===== src/rtl/serial_pattern_detector.sv =====
// Tick-sampled LEN-bit window detector: registered 1-clk match strobe (1 clk after the tick edge), HOLD-tick LED stretcher.
// No backpressure (din is sampled on every tick); optional HIT_COUNT_EN adds a saturating 8-bit match counter on hit_cnt.
module serial_pattern_detector #(
  parameter int             LEN     = 4,
  parameter logic [LEN-1:0] PATTERN = 4'b1011,
  parameter int             HOLD    = 3
) (
  input  logic       clk,
  input  logic       rst,
  input  logic       tick,
  input  logic       din,
  output logic       match,
  output logic       led,
  output logic [7:0] hit_cnt
);

  localparam int             FW        = $clog2(LEN + 1);
  localparam logic [FW-1:0]  FILL_FULL = FW'(LEN);
  localparam logic [7:0]     HOLD_V    = 8'(HOLD);

  logic [LEN-1:0] win_q, win_d;
  logic [FW-1:0]  fill_q, fill_d;
  logic           match_q, match_d;
  logic [7:0]     cnt_q, cnt_d;

  always_comb begin
    win_d   = win_q;
    fill_d  = fill_q;
    match_d = 1'b0;
    cnt_d   = cnt_q;
    if (tick) begin
      win_d = {win_q[LEN-2:0], din};
      if (fill_q != FILL_FULL) fill_d = fill_q + 1'b1;
      // The fill guard counts the sample taken on this very edge.
      match_d = (fill_d == FILL_FULL) && (win_d == PATTERN);
    end
    // Reload beats decrement, so a re-trigger restarts the full hold.
    if (match_d) begin
      cnt_d = HOLD_V;
    end else if (tick && (cnt_q != 8'd0)) begin
      cnt_d = cnt_q - 1'b1;
    end
  end

  always_ff @(posedge clk) begin
    if (rst) begin
      win_q   <= '0;
      fill_q  <= '0;
      match_q <= 1'b0;
      cnt_q   <= 8'd0;
    end else begin
      win_q   <= win_d;
      fill_q  <= fill_d;
      match_q <= match_d;
      cnt_q   <= cnt_d;
    end
  end

  assign match = match_q;
  assign led   = (cnt_q != 8'd0);

`ifdef HIT_COUNT_EN
  logic [7:0] hit_q, hit_d;

  always_comb begin
    hit_d = hit_q;
    if (match_q && (hit_q != 8'hFF)) hit_d = hit_q + 1'b1;
  end

  always_ff @(posedge clk) begin
    if (rst) hit_q <= 8'd0;
    else     hit_q <= hit_d;
  end

  assign hit_cnt = hit_q;
`else
  assign hit_cnt = 8'h00;
`endif

endmodule


===== config.mk =====
export PLATFORM = asap7
export DESIGN_NAME = serial_pattern_detector
export DESIGN_NICKNAME = d
export VERILOG_FILES = /design/src/rtl/serial_pattern_detector.sv
export SDC_FILE = /design/constraint.sdc
export NUM_CORES = 1
export LEC_CHECK = 0
export BUFFER_PORTS_ARGS = -buffer_cell BUFx2_ASAP7_75t_R
export CAP_MARGIN = 25
export CORE_UTILIZATION = 45
export CORNER = BC
export CTS_BUF_LIST = BUFx4_ASAP7_75t_R
export DETAILED_ROUTE_END_ITERATION = 10
export HOLD_SLACK_MARGIN = 10.0
export PLACE_DENSITY = 0.72
export SETUP_SLACK_MARGIN = 5.0
export SLEW_MARGIN = 30
export SYNTH_ARGS = -nofsm -noshare
export SYNTH_HDL_FRONTEND = slang
export SYNTH_SLANG_ARGS = --single-unit

===== constraint.sdc =====
# times in ps, capacitances in fF
create_clock -name clk -period 380 [get_ports clk]
set_clock_uncertainty 20 [all_clocks]
set_input_delay 114 -clock clk [delete_from_list [all_inputs] [get_ports clk]]
set_output_delay 114 -clock clk [all_outputs]
set_load 1 [all_outputs]

==> results of run 1 <==
[where the power goes]
group | internal (mW) | total (mW) | switching, mW
Clock | 0.0251 | 0.0438 | 0.0187
Sequential | 0.0715 | 0.0780 | 0.00648
Combinational | 0.0348 | 0.0668 | 0.0320
Total | 0.131 | 0.189 | 0.0573
[metrics by stage]
stage / utilization / total power [mW]
2_1_floorplan: - / 0.142
3_3_place_gp: 0.498 / 0.147
3_5_place_dp: 0.498 / 0.147
4_1_cts: 0.514 / 0.189
5_1_grt: 0.514 / 0.195
6_report: 0.514 / 0.189
[worst register-to-register path: cells and delay by family (launching register included)]
kind	cells	stage delay, ps
flops	1	50
xor+xnor	1	18
simple gates	3	99
[per-layer routing]
layer | vias up | global-route usage | wire [µm]
M5 | 0 | 0.0224 | 8
M7 | - | 0 | 0
M4 | 10 | 0.0202 | 12
M2 | 379 | 0.0836 | 57
M3 | 29 | 0.0771 | 67
M1 | 285 | - | -
M6 | 0 | 0 | 0
[cells by family after synthesis]
group / share of synthesized area
AND/OR/NAND/NOR: 0.266
XOR/XNOR: 0.0579
flip-flops: 0.386
AO/OA/AOI/OAI: 0.160
buffers and inverters: 0.126
other: 0.00386
[final timing paths]
check / start / endpoint
hold reg to reg: cnt_q[7] / cnt_q[7]
setup reg to reg: cnt_q[0] / cnt_q[6]
hold / removal: cnt_q[7] / cnt_q[7]
setup / recovery: cnt_q[0] / led
[final cells by class]
| cell class | count | area, µm² |
|---|---|---|
| Fill cell | 132 | 11.7 |
| Multi-Input combinational cell | 51 | 5.48 |
| Sequential cell | 15 | 4.37 |
| Tap cell | 36 | 1.05 |
| Clock buffer | 4 | 0.408 |
| Inverter | 9 | 0.394 |
| Timing Repair Buffer | 5 | 0.365 |
| Tie cell | 8 | 0.350 |
[state kept, by name, summed over array words and instances (netlist names)]
signal  flops
cnt_q       8
match       1
win_q       3
fill_q      3
[layout by cell type, fill, tap and decap left out, types with 2 or more instances in the layout]
| cell | n |
|---|---|
| DFFHQNx1 | 15 |
| INVx1 | 9 |
| TIELOx1 | 8 |
| NAND2x1 | 7 |
| NOR2x1 | 6 |
| OA211x2 | 6 |
| AO21x1 | 5 |
| BUFx2 | 5 |
| AND3x1 | 4 |
| BUFx4 | 4 |
| OR3x1 | 3 |
| AOI21x1 | 3 |
| XNOR2x2 | 3 |
| AND4x2 | 2 |
| AND4x1 | 2 |
| AND2x2 | 2 |
| OA21x2 | 2 |
==> flow_summary.html, run 1 <==
<table>
<tr><th>Metric</th><th>Value</th></tr>
<tr><th colspan="2">Detailed routing</th></tr>
<tr><td>Final ANT Viol Nets</td><td>0</td></tr>
<tr><td>WL/cell</td><td>~1.1 µm</td></tr>
<tr><td>Remaining routing DRC violations</td><td>0</td></tr>
<tr><td>Router iterations before antenna repair</td><td>2</td></tr>
<tr><td>Sum of routed wire length over all layers</td><td>146 µm</td></tr>
<tr><td>Drt via density</td><td>5.49</td></tr>
<tr><td>Via count</td><td>about 700</td></tr>
<tr><td>Number of violations reported at the end of detailed-routing iteration 0</td><td>8</td></tr>
<tr><th colspan="2">Place</th></tr>
<tr><td>Routability congestion estimate</td><td>0.480</td></tr>
<tr><td>Placement-stage cell area</td><td>12.0 µm²</td></tr>
<tr><td>Hpwl dp</td><td>112 µm</td></tr>
<tr><td>Count of buffers inserted at the top-level ports</td><td>5</td></tr>
<tr><td>Worst Setup Slack post-DPL</td><td>about 92 ps</td></tr>
<tr><td>Number of placed cells counting well taps</td><td>124</td></tr>
<tr><th colspan="2">Clock tree</th></tr>
<tr><td>Clock tree from TritonCTS</td><td>done</td></tr>
<tr><td>Clock-pin slew reported for the worst setup and hold paths after clock tree synthesis</td><td>about 14 ps</td></tr>
<tr><td>Buffer type at the clock tree root</td><td>BUFx4</td></tr>
<tr><td>CTS hold repair buffers</td><td>0</td></tr>
<tr><td>Number of instances resized during post-cts repair</td><td>0</td></tr>
<tr><td># clock sinks</td><td>15</td></tr>
<tr><td>Setup Buffers After CTS</td><td>0</td></tr>
<tr><td>Total clock buffers created by CTS</td><td>3</td></tr>
<tr><td>H-tree lvl count</td><td>1</td></tr>
<tr><td>Insertion delay to the later sink of the worst-skew pair</td><td>37 ps</td></tr>
<tr><td>Largest buffer count on any clock path</td><td>2</td></tr>
<tr><th colspan="2">Status</th></tr>
<tr><td>Outcome</td><td>finished, final reports clean</td></tr>
<tr><th colspan="2">STA</th></tr>
<tr><td>Count of endpoints failing hold in the final timing report</td><td>0</td></tr>
<tr><td>Min Clock Period, post-route</td><td>303 ps</td></tr>
<tr><td>Relative slew slack</td><td>0.833</td></tr>
<tr><td>Setup repair after global routing missed its margin</td><td>no</td></tr>
<tr><td>WHS</td><td>between 20 and 30 ps</td></tr>
<tr><td>Setup slack of the critical path after layout</td><td>76.8 ps</td></tr>
<tr><td>Maximum clock frequency</td><td>around 3300 MHz</td></tr>
<tr><td>Final setup fails</td><td>0</td></tr>
<tr><td>Worst-Margin Slew</td><td>53.5 ps</td></tr>
<tr><td>TNS Setup</td><td>0 ps</td></tr>
<tr><td>Final cycle utilization of the critical path</td><td>0.798</td></tr>
<tr><td>Max Slew Vio Count</td><td>0</td></tr>
<tr><th colspan="2">Die</th></tr>
<tr><td>Die area</td><td>49.2 µm²</td></tr>
<tr><td>Io pins</td><td>14</td></tr>
<tr><td>Starting density of the core</td><td>0.469</td></tr>
<tr><td>Site Rows</td><td>18</td></tr>
<tr><td>Die Height</td><td>7.02 µm</td></tr>
<tr><td>Horizontal die dimension</td><td>7.02 µm</td></tr>
<tr><td>Core area</td><td>24.1 µm²</td></tr>
<tr><th colspan="2">Critical path</th></tr>
<tr><td>Category of the worst setup path capture point</td><td>primary output</td></tr>
<tr><td>Peak fanout along the critical path</td><td>7</td></tr>
<tr><td>Data required time at the worst endpoint</td><td>around 250 ps</td></tr>
<tr><td>Critical path arrival</td><td>169 ps</td></tr>
<tr><td>Number of buffer and inverter instances along the worst setup path</td><td>2</td></tr>
<tr><td>Worst reg2reg path depth</td><td>4</td></tr>
<tr><td>Slowest cell on the critical path</td><td>DFFHQNx1</td></tr>
<tr><td>Kind of cell with the highest combined delay on the critical path</td><td>simple AND/OR/NAND/NOR gates</td></tr>
<tr><td>Largest stage delay on the critical path</td><td>50 ps</td></tr>
<tr><td>Cell-by-cell listing of the critical path</td><td>AND4x2 -&gt; AND2x2 -&gt; INVx1 -&gt; BUFx2</td></tr>
<tr><td>Number of gates on the worst path with buffers counted</td><td>4</td></tr>
<tr><td>Nature of the critical path startpoint</td><td>register</td></tr>
<tr><td>Setup slack of the worst register-to-register path</td><td>between 150 and 200 ps</td></tr>
<tr><td>Worst Setup Path Type</td><td>register to primary output</td></tr>
<tr><th colspan="2">Finish</th></tr>
<tr><td>Area growth from synthesis to layout</td><td>9.65%</td></tr>
<tr><td>Antenna diode count</td><td>0</td></tr>
<tr><td>Final Cell Area</td><td>about 12 µm²</td></tr>
<tr><td>Total number of nets in the final design</td><td>97</td></tr>
<tr><td>Fraction of layout instances using a drive strength above 1</td><td>0.283</td></tr>
<tr><td>Non-filler cells in the finished layout</td><td>between 100 and 150</td></tr>
<tr><th colspan="2">Synth</th></tr>
<tr><td>Syn Area/Cell</td><td>0.127 µm²</td></tr>
<tr><td>Most area-hungry cell type in the Yosys netlist</td><td>DFFHQNx1</td></tr>
<tr><td>Largest cells by area after synthesis</td><td>DFFHQNx1 (39%), BUFx2 (7.1%), OA211x2 (6.2%)</td></tr>
<tr><td>Synth unique cells</td><td>24</td></tr>
<tr><td>Most numerous cell in the Yosys netlist</td><td>DFFHQNx1</td></tr>
<tr><td>Number of register bits inferred by synthesis</td><td>15</td></tr>
<tr><td>Main synth FF type</td><td>DFFHQNx1</td></tr>
<tr><td>Fraction of post-synthesis cell area in the top cell type by area</td><td>0.386</td></tr>
<tr><td>Most used standard cells in the synthesized netlist</td><td>DFFHQNx1 (15), BUFx2 (11), INVx1 (9), NAND2x1 (7)</td></tr>
<tr><td>Synthesized area</td><td>around 11 µm²</td></tr>
<tr><td>Post-synth ARST share</td><td>0</td></tr>
<tr><td>Count of warnings emitted by yosys</td><td>1</td></tr>
<tr><td>Number of instances in the synthesized netlist</td><td>89</td></tr>
<tr><td>Share of synthesized area occupied by flip-flops and latches</td><td>0.386</td></tr>
<tr><th colspan="2">Power</th></tr>
<tr><td>Static power due to leakage</td><td>around 7 nW</td></tr>
<tr><td>Worst supply voltage drop on vdd</td><td>~6000 µV</td></tr>
<tr><td>Pwr per Cell Area</td><td>15,200 nW/µm²</td></tr>
<tr><th colspan="2">Global route</th></tr>
<tr><td>First-pass GRT wire length</td><td>263 µm</td></tr>
<tr><td>Remaining global-route overflow</td><td>0</td></tr>
<tr><td>Total routing usage reported by global routing</td><td>0.0411</td></tr>
<tr><td>Via count of the first global-routing pass</td><td>between 600 and 700</td></tr>
<tr><td>Largest net degree at the start of global routing</td><td>17</td></tr>
<tr><th colspan="2">Worst hold path</th></tr>
<tr><td>Worst Hold Path Cells</td><td>2</td></tr>
<tr><td>Min-Delay Path Class</td><td>register to register</td></tr>
<tr><th colspan="2">Run</th></tr>
<tr><td>Count of maximum capacitance violations</td><td>0</td></tr>
</table>
No activity file was read; power rests on OpenSTA's default activity.
==> run 2, diff against run 1 <==
--- a/config.mk
+++ b/config.mk
@@ -12,7 +12,7 @@
 export CTS_BUF_LIST = BUFx4_ASAP7_75t_R
 export DETAILED_ROUTE_END_ITERATION = 10
 export HOLD_SLACK_MARGIN = 10.0
-export PLACE_DENSITY = 0.72
+export PLACE_DENSITY = 0.75
 export SETUP_SLACK_MARGIN = 5.0
 export SLEW_MARGIN = 30
 export SYNTH_ARGS = -nofsm -noshare
==> constraint.sdc (replaced) <==
# times in ps, capacitances in fF
create_clock -name clk -period 245 [get_ports clk]
set_clock_uncertainty 20 [all_clocks]
set_input_delay 73.5 -clock clk [delete_from_list [all_inputs] [get_ports clk]]
set_output_delay 73.5 -clock clk [all_outputs]
set_load 1 [all_outputs]
==> flow_summary.html, run 2 (synthesis gave the netlist of run 1 again) <==
<table>
<tr><th>Metric</th><th>Value</th></tr>
<tr><th colspan="2">Place</th></tr>
<tr><td>Worst Setup Slack post-DPL</td><td>27.0 ps (-65.3 ps)</td></tr>
<tr><td>Hpwl dp</td><td>120 µm (+6.8%)</td></tr>
<tr><td>Count of buffers inserted at the top-level ports</td><td>5 (unchanged)</td></tr>
<tr><td>Routability congestion estimate</td><td>0.482 (+0.56%)</td></tr>
<tr><th colspan="2">Critical path</th></tr>
<tr><td>Critical path arrival</td><td>143 ps (-27 ps)</td></tr>
<tr><td>Cell-by-cell listing of the critical path</td><td>AND4x2 -&gt; AND2x4 -&gt; INVx2 -&gt; BUFx3</td></tr>
<tr><td>Peak fanout along the critical path</td><td>3 (-4)</td></tr>
<tr><td>Slowest cell on the critical path</td><td>DFFHQNx1</td></tr>
<tr><td>Category of the worst setup path capture point</td><td>primary output</td></tr>
<tr><td>Largest stage delay on the critical path</td><td>43 ps (-7 ps)</td></tr>
<tr><td>Worst Setup Path Type</td><td>register to primary output</td></tr>
<tr><td>Nature of the critical path startpoint</td><td>register</td></tr>
<tr><td>Data required time at the worst endpoint</td><td>152 ps (-95 ps)</td></tr>
<tr><th colspan="2">Finish</th></tr>
<tr><td>Number of flip-flops under the largest register name</td><td>8 (unchanged)</td></tr>
<tr><td>Top register by number of flip-flops</td><td>cnt_q</td></tr>
<tr><td>Antenna diode count</td><td>0 (unchanged)</td></tr>
<tr><td>Footprint of the multi-input gates</td><td>5.54 µm² (+1.1%)</td></tr>
<tr><td>Regs by FF count</td><td>cnt_q (8), fill_q (3), win_q (3)</td></tr>
<tr><td>Commonest non-fill, non-tap cells in the layout</td><td>DFFHQNx1 (14), BUFx3 (14), INVx1 (8), TIELOx1 (8), NAND2x1 (7)</td></tr>
<tr><td>Final core utilization</td><td>0.564 (+0.0495)</td></tr>
<tr><td>Register area</td><td>4.39 µm² (+0.33%)</td></tr>
<tr><td>Total number of nets in the final design</td><td>110 (+13%)</td></tr>
<tr><td>Number of filler cells placed in the layout</td><td>118 (-11%)</td></tr>
<tr><td>Area growth from synthesis to layout</td><td>20.2%</td></tr>
<tr><td>Fraction of layout instances using a drive strength above 1</td><td>0.390 (+0.108)</td></tr>
<tr><th colspan="2">STA</th></tr>
<tr><td>Relative slew slack</td><td>0.837 (+0.00396)</td></tr>
<tr><td>Count of endpoints failing hold in the final timing report</td><td>0 (unchanged)</td></tr>
<tr><td>Setup repair after global routing missed its margin</td><td>yes</td></tr>
<tr><td>Worst-Margin Slew</td><td>52.3 ps (-1.27 ps)</td></tr>
<tr><td>Final setup fails</td><td>0 (unchanged)</td></tr>
<tr><td>Final cycle utilization of the critical path</td><td>0.963</td></tr>
<tr><td>WHS</td><td>26.6 ps (-1.84 ps)</td></tr>
<tr><td>Setup slack of the critical path after layout</td><td>8.95 ps (-67.8 ps)</td></tr>
<tr><td>TNS Setup</td><td>0 ps (unchanged)</td></tr>
<tr><td>Min Clock Period, post-route</td><td>roughly 240 ps</td></tr>
<tr><td>Max Slew Vio Count</td><td>0 (unchanged)</td></tr>
<tr><td>Maximum clock frequency</td><td>4240 MHz</td></tr>
<tr><th colspan="2">Detailed routing</th></tr>
<tr><td>Drt via density</td><td>5.50 (about the same)</td></tr>
<tr><td>Via count</td><td>775 (+10%)</td></tr>
<tr><td>Sum of routed wire length over all layers</td><td>183 µm (+25%)</td></tr>
<tr><td>WL/cell</td><td>1.30 µm (+14%)</td></tr>
<tr><td>Number of violations reported at the end of detailed-routing iteration 0</td><td>49 (+41)</td></tr>
<tr><td>Final ANT Viol Nets</td><td>0 (unchanged)</td></tr>
<tr><td>Remaining routing DRC violations</td><td>0 (unchanged)</td></tr>
<tr><td>Router iterations before antenna repair</td><td>2 (unchanged)</td></tr>
<tr><th colspan="2">Power</th></tr>
<tr><td>Worst supply voltage drop on vdd</td><td>12,100 µV (+100%)</td></tr>
<tr><td>Internal power of the cells</td><td>231 µW (+76%)</td></tr>
<tr><td>Pwr per Cell Area</td><td>24,700 nW/µm² (+63%)</td></tr>
<tr><td>Net switching power of the design</td><td>105 µW (+84%)</td></tr>
<tr><td>Switching share of power</td><td>0.313 (+0.00899)</td></tr>
<tr><td>Power share of the clock group</td><td>0.184 (-0.048)</td></tr>
<tr><td>Part of the total power dissipated in sequential elements</td><td>0.353 (-0.061)</td></tr>
<tr><td>Power share of the combinational group</td><td>0.462 (+0.108)</td></tr>
<tr><td>Overall power consumption</td><td>337 µW (+78%)</td></tr>
<tr><td>Static power due to leakage</td><td>8.75 nW (+25%)</td></tr>
<tr><th colspan="2">Clock tree</th></tr>
<tr><td>Insertion delay to the later sink of the worst-skew pair</td><td>38 ps (about the same)</td></tr>
<tr><td>Clock-pin slew reported for the worst setup and hold paths after clock tree synthesis</td><td>15 ps (about the same)</td></tr>
<tr><td>H-tree lvl count</td><td>1 (unchanged)</td></tr>
<tr><td>Clock tree from TritonCTS</td><td>done</td></tr>
<tr><td>CTS hold repair buffers</td><td>0 (unchanged)</td></tr>
<tr><td>Largest buffer count on any clock path</td><td>2 (unchanged)</td></tr>
<tr><td>Buffer type at the clock tree root</td><td>BUFx4</td></tr>
<tr><td># clock sinks</td><td>15 (unchanged)</td></tr>
<tr><td>Total clock buffers created by CTS</td><td>3 (unchanged)</td></tr>
<tr><th colspan="2">Global route</th></tr>
<tr><td>Remaining global-route overflow</td><td>0 (unchanged)</td></tr>
<tr><td>First-pass GRT wire length</td><td>302 µm (+15%)</td></tr>
<tr><td>Via count of the first global-routing pass</td><td>706 (+2.8%)</td></tr>
<tr><td>Total routing usage reported by global routing</td><td>0.0493 (+0.00821)</td></tr>
<tr><td>Largest net degree at the start of global routing</td><td>12 (-5)</td></tr>
<tr><th colspan="2">Die</th></tr>
<tr><td>Io pins</td><td>14 (unchanged)</td></tr>
<tr><td>Core area</td><td>24.1 µm² (unchanged)</td></tr>
<tr><td>Die area</td><td>49.2 µm² (unchanged)</td></tr>
<tr><td>Starting density of the core</td><td>0.469 (unchanged)</td></tr>
<tr><td>Site Rows</td><td>18 (unchanged)</td></tr>
<tr><td>Die Height</td><td>7.02 µm (unchanged)</td></tr>
<tr><td>Horizontal die dimension</td><td>7.02 µm (unchanged)</td></tr>
<tr><th colspan="2">Run</th></tr>
<tr><td>Count of maximum capacitance violations</td><td>0 (unchanged)</td></tr>
<tr><th colspan="2">Worst hold path</th></tr>
<tr><td>Min-Delay Path Class</td><td>input pin to register</td></tr>
<tr><th colspan="2">Status</th></tr>
<tr><td>Outcome</td><td>finished, final reports clean</td></tr>
</table>
## run 2: cell types whose count changed in the layout (fill, tap and decap cells not counted), sizes merged
cell,delta
BUF,+12
INV,+1
## run 2: through the flow
stage / area, µm² / instances
2_1_floorplan: 11.6 / 96
5_1_grt: 13.6 / 141
3_5_place_dp: 12.4 / 128
6_report: 13.6 / 141
4_1_cts: 13.4 / 139
3_3_place_gp: 12.4 / 128
## run 2: power by group through the flow
stage          Combinational (mW)  Sequential (mW)  Clock, mW
2_1_floorplan              0.0965            0.123          0
3_3_place_gp                0.114            0.124          0
3_5_place_dp                0.115            0.125          0
4_1_cts                     0.145            0.119     0.0636
5_1_grt                     0.160            0.120     0.0663
6_report                    0.156            0.119     0.0621
## run 2: critical path, delay by kind of cell, from the launching register on
family                 cells  cell delay, ps
and+or+nand+nor            2              45
buffers and inverters      2              16
DFF                        1              43
## run 2: worst paths after layout
check / start / endpoint / slack [ps] / cells past startpoint
worst max-delay path: cnt_q[2] / led / 9 / 4
worst max register to register: cnt_q[2] / cnt_q[6] / 45 / 6
worst min-delay path: rst / cnt_q[1] / 27 / 2
worst min register to register: win_q[0] / win_q[0] / 32 / 2
## run 2: cell type report
cell class,instances,area share
clock buffer,3,0.0225
clock inverter,1,0.00428
inverter,9,0.0300
multi-input combinational,51,0.407
sequential,15,0.322
tap,36,0.0771
tie,8,0.0257
timing repair buffer,18,0.111
## run 2: metal layers
metal,track usage,part of all wire,wire [µm],vias up
M7,0,0,0,-
M4,0.0278,0.093,17,14
M3,0.0848,0.44,81,47
M1,-,-,-,311
M5,0.0224,0.049,9,0
M2,0.110,0.40,74,403
M6,0,0,0,0
## run 2: what timing repair did
action | CTS | global route
pin swaps | 1 | 2
setup buffers | 7 | 2
setup endpoints to repair | 1 | 1
resized for setup | 2 | 2
==> run 3, diff against run 2 <==
--- a/config.mk
+++ b/config.mk
@@ -12,8 +12,8 @@
 export CTS_BUF_LIST = BUFx4_ASAP7_75t_R
 export DETAILED_ROUTE_END_ITERATION = 10
 export HOLD_SLACK_MARGIN = 10.0
-export PLACE_DENSITY = 0.75
-export SETUP_SLACK_MARGIN = 5.0
+export PLACE_DENSITY = 0.81
+export SETUP_SLACK_MARGIN = 15.0
 export SLEW_MARGIN = 30
 export SYNTH_ARGS = -nofsm -noshare
 export SYNTH_HDL_FRONTEND = slang
==> flow_summary.html, run 3 (synthesis gave the netlist of run 1 again) <==
<table>
<tr><th>Metric</th><th>Value</th></tr>
<tr><th colspan="2">Status</th></tr>
<tr><td>Outcome</td><td>finished, final reports clean</td></tr>
<tr><th colspan="2">Clock tree</th></tr>
<tr><td>Largest buffer count on any clock path</td><td>2 (unchanged)</td></tr>
<tr><td># clock sinks</td><td>15 (unchanged)</td></tr>
<tr><td>Buffer type at the clock tree root</td><td>BUFx4</td></tr>
<tr><td>H-tree lvl count</td><td>1 (unchanged)</td></tr>
<tr><td>Clock-pin slew reported for the worst setup and hold paths after clock tree synthesis</td><td>14 ps (about the same)</td></tr>
<tr><td>Insertion delay to the later sink of the worst-skew pair</td><td>37 ps (about the same)</td></tr>
<tr><td>Clock tree from TritonCTS</td><td>done</td></tr>
<tr><td>CTS hold repair buffers</td><td>0 (unchanged)</td></tr>
<tr><td>Total clock buffers created by CTS</td><td>3 (unchanged)</td></tr>
<tr><th colspan="2">Global route</th></tr>
<tr><td>Largest net degree at the start of global routing</td><td>12 (unchanged)</td></tr>
<tr><td>Via count of the first global-routing pass</td><td>733 (+3.8%)</td></tr>
<tr><td>Layer with the highest usage after global routing</td><td>M2</td></tr>
<tr><td>Remaining global-route overflow</td><td>0 (unchanged)</td></tr>
<tr><td>GR M4 Demand/Resource</td><td>0.0160 (-0.0118)</td></tr>
<tr><td>Total routing usage reported by global routing</td><td>0.0453 (-0.00397)</td></tr>
<tr><td>Routing usage on M2</td><td>0.0986 (-0.0115)</td></tr>
<tr><td>Global Route M3 Usage</td><td>0.0906 (+0.00578)</td></tr>
<tr><td>First-pass GRT wire length</td><td>296 µm (-2.0%)</td></tr>
<tr><th colspan="2">Critical path</th></tr>
<tr><td>Slowest cell on the critical path</td><td>DFFHQNx1</td></tr>
<tr><td>Worst Setup Path Type</td><td>register to primary output</td></tr>
<tr><td>Critical path arrival</td><td>139 ps (-4 ps)</td></tr>
<tr><td>Data required time at the worst endpoint</td><td>152 ps (about the same)</td></tr>
<tr><td>Largest stage delay on the critical path</td><td>41 ps (-2 ps)</td></tr>
<tr><td>Nature of the critical path startpoint</td><td>register</td></tr>
<tr><td>Cell-by-cell listing of the critical path</td><td>AND4x1 -&gt; AND2x4 -&gt; INVx2 -&gt; BUFx3</td></tr>
<tr><td>Category of the worst setup path capture point</td><td>primary output</td></tr>
<tr><td>Peak fanout along the critical path</td><td>2 (-1)</td></tr>
<tr><th colspan="2">Finish</th></tr>
<tr><td>Commonest non-fill, non-tap cells in the layout</td><td>DFFHQNx1 (14), BUFx3 (14), INVx1 (8), TIELOx1 (8), NAND2x1 (7)</td></tr>
<tr><td>Fraction of layout instances using a drive strength above 1</td><td>0.390 (unchanged)</td></tr>
<tr><td>Total number of nets in the final design</td><td>110 (unchanged)</td></tr>
<tr><td>Top register by number of flip-flops</td><td>cnt_q</td></tr>
<tr><td>Number of filler cells placed in the layout</td><td>134 (+14%)</td></tr>
<tr><td>Regs by FF count</td><td>cnt_q (8), fill_q (3), win_q (3)</td></tr>
<tr><td>Number of flip-flops under the largest register name</td><td>8 (unchanged)</td></tr>
<tr><td>Antenna diode count</td><td>0 (unchanged)</td></tr>
<tr><td>Register area</td><td>4.39 µm² (unchanged)</td></tr>
<tr><td>Area growth from synthesis to layout</td><td>20.6%</td></tr>
<tr><td>Final Cell Area</td><td>13.7 µm² (+0.32%)</td></tr>
<tr><td>Footprint of the multi-input gates</td><td>5.54 µm² (unchanged)</td></tr>
<tr><th colspan="2">Worst hold path</th></tr>
<tr><td>Min-Delay Path Class</td><td>input pin to register</td></tr>
<tr><th colspan="2">Power</th></tr>
<tr><td>Static power due to leakage</td><td>8.80 nW (+0.54%)</td></tr>
<tr><td>Worst supply voltage drop on vdd</td><td>8430 µV (-30%)</td></tr>
<tr><td>Pwr per Cell Area</td><td>24,900 nW/µm² (+0.87%)</td></tr>
<tr><th colspan="2">STA</th></tr>
<tr><td>Max Slew Vio Count</td><td>0 (unchanged)</td></tr>
<tr><td>WHS</td><td>28.7 ps (+2.12 ps)</td></tr>
<tr><td>TNS Setup</td><td>0 ps (unchanged)</td></tr>
<tr><td>Maximum clock frequency</td><td>4310 MHz (+1.7%)</td></tr>
<tr><td>Setup slack of the critical path after layout</td><td>12.9 ps (+3.94 ps)</td></tr>
<tr><td>Count of endpoints failing hold in the final timing report</td><td>0 (unchanged)</td></tr>
<tr><td>Final cycle utilization of the critical path</td><td>0.947 (-0.0161)</td></tr>
<tr><td>Relative slew slack</td><td>0.835 (-0.00172)</td></tr>
<tr><td>Setup repair after global routing missed its margin</td><td>yes</td></tr>
<tr><td>Final setup fails</td><td>0 (unchanged)</td></tr>
<tr><td>Worst-Margin Slew</td><td>52.8 ps (+0.552 ps)</td></tr>
<tr><td>Min Clock Period, post-route</td><td>232 ps (-3.94 ps)</td></tr>
<tr><th colspan="2">Die</th></tr>
<tr><td>Starting density of the core</td><td>0.469 (unchanged)</td></tr>
<tr><td>Io pins</td><td>14 (unchanged)</td></tr>
<tr><td>Die area</td><td>49.2 µm² (unchanged)</td></tr>
<tr><td>Site Rows</td><td>18 (unchanged)</td></tr>
<tr><td>Die Height</td><td>7.02 µm (unchanged)</td></tr>
<tr><td>Horizontal die dimension</td><td>7.02 µm (unchanged)</td></tr>
<tr><td>Core area</td><td>24.1 µm² (unchanged)</td></tr>
<tr><th colspan="2">Detailed routing</th></tr>
<tr><td>Remaining routing DRC violations</td><td>0 (unchanged)</td></tr>
<tr><td>Sum of routed wire length over all layers</td><td>174 µm (-4.9%)</td></tr>
<tr><td>Router iterations before antenna repair</td><td>2 (unchanged)</td></tr>
<tr><td>WL/cell</td><td>1.23 µm (-4.9%)</td></tr>
<tr><td>Number of violations reported at the end of detailed-routing iteration 0</td><td>27 (-45%)</td></tr>
<tr><td>Drt via density</td><td>5.44 (-1.0%)</td></tr>
<tr><td>Final ANT Viol Nets</td><td>0 (unchanged)</td></tr>
<tr><td>Via count</td><td>767 (-1.0%)</td></tr>
<tr><th colspan="2">Place</th></tr>
<tr><td>Count of buffers inserted at the top-level ports</td><td>5 (unchanged)</td></tr>
<tr><td>Worst Setup Slack post-DPL</td><td>26.6 ps (-0.356 ps)</td></tr>
<tr><td>Placement-stage cell area</td><td>12.4 µm² (unchanged)</td></tr>
<tr><td>Routability congestion estimate</td><td>0.485 (+0.54%)</td></tr>
<tr><td>Hpwl dp</td><td>127 µm (+5.8%)</td></tr>
<tr><th colspan="2">Run</th></tr>
<tr><td>Count of maximum capacitance violations</td><td>0 (unchanged)</td></tr>
</table>
## run 3: cell types whose count changed in the layout (fill, tap and decap cells not counted), sizes merged
cell | before | now
BUF | 21 | 22
INV | 10 | 9
## run 3: final cells by class
cell class / instances / share of cell area
timing repair buffer: 18 / 0.111
clock buffer: 4 / 0.0299
multi-input combinational: 51 / 0.406
inverter: 9 / 0.0299
tap: 36 / 0.0768
tie: 8 / 0.0256
sequential: 15 / 0.321
## run 3: power by group
part	switching (mW)	internal, mW	leakage (nW)
Combinational	0.0655	0.0889	6.00
Sequential	0.00652	0.111	2.49
Clock	0.0295	0.0389	0.304
## run 3: repair_timing
item	4_1_cts	5_1_grt
setup endpoints to repair	1	1
pin swaps	2	0
gates resized for setup	4	0
setup buffers	9	0
## run 3: metal layers
metal / wire [µm] / share of wire
M6: 0 / 0
M4: 9 / 0.052
M2: 70 / 0.40
M5: 7 / 0.040
M3: 86 / 0.49
M7: 0 / 0
## run 3: metrics by stage
stage | instances | power, mW | util
floorplan | 96 | 0.220 | -
global placement | 128 | 0.238 | 0.512
detailed placement | 128 | 0.240 | 0.512
CTS | 141 | 0.341 | 0.566
global route | 141 | 0.349 | 0.566
finish | 141 | 0.341 | 0.566
## run 3: path summary, 6_finish.rpt
| check | cells after the start | slack (ps) | from | endpoint |
|---|---|---|---|---|
| worst max-delay path | 4 | 13 | cnt_q[4] | led |
| worst min-delay path | 2 | 29 | rst | cnt_q[1] |
| worst max register to register | 6 | 48 | cnt_q[0] | cnt_q[6] |
| worst min register to register | 2 | 32 | win_q[0] | win_q[0] |
## run 3: critical path, delay by kind of cell (launching register included)
kind	cells	cell delay (ps)
buf+inv	2	16
flops	1	41
simple gates	2	44
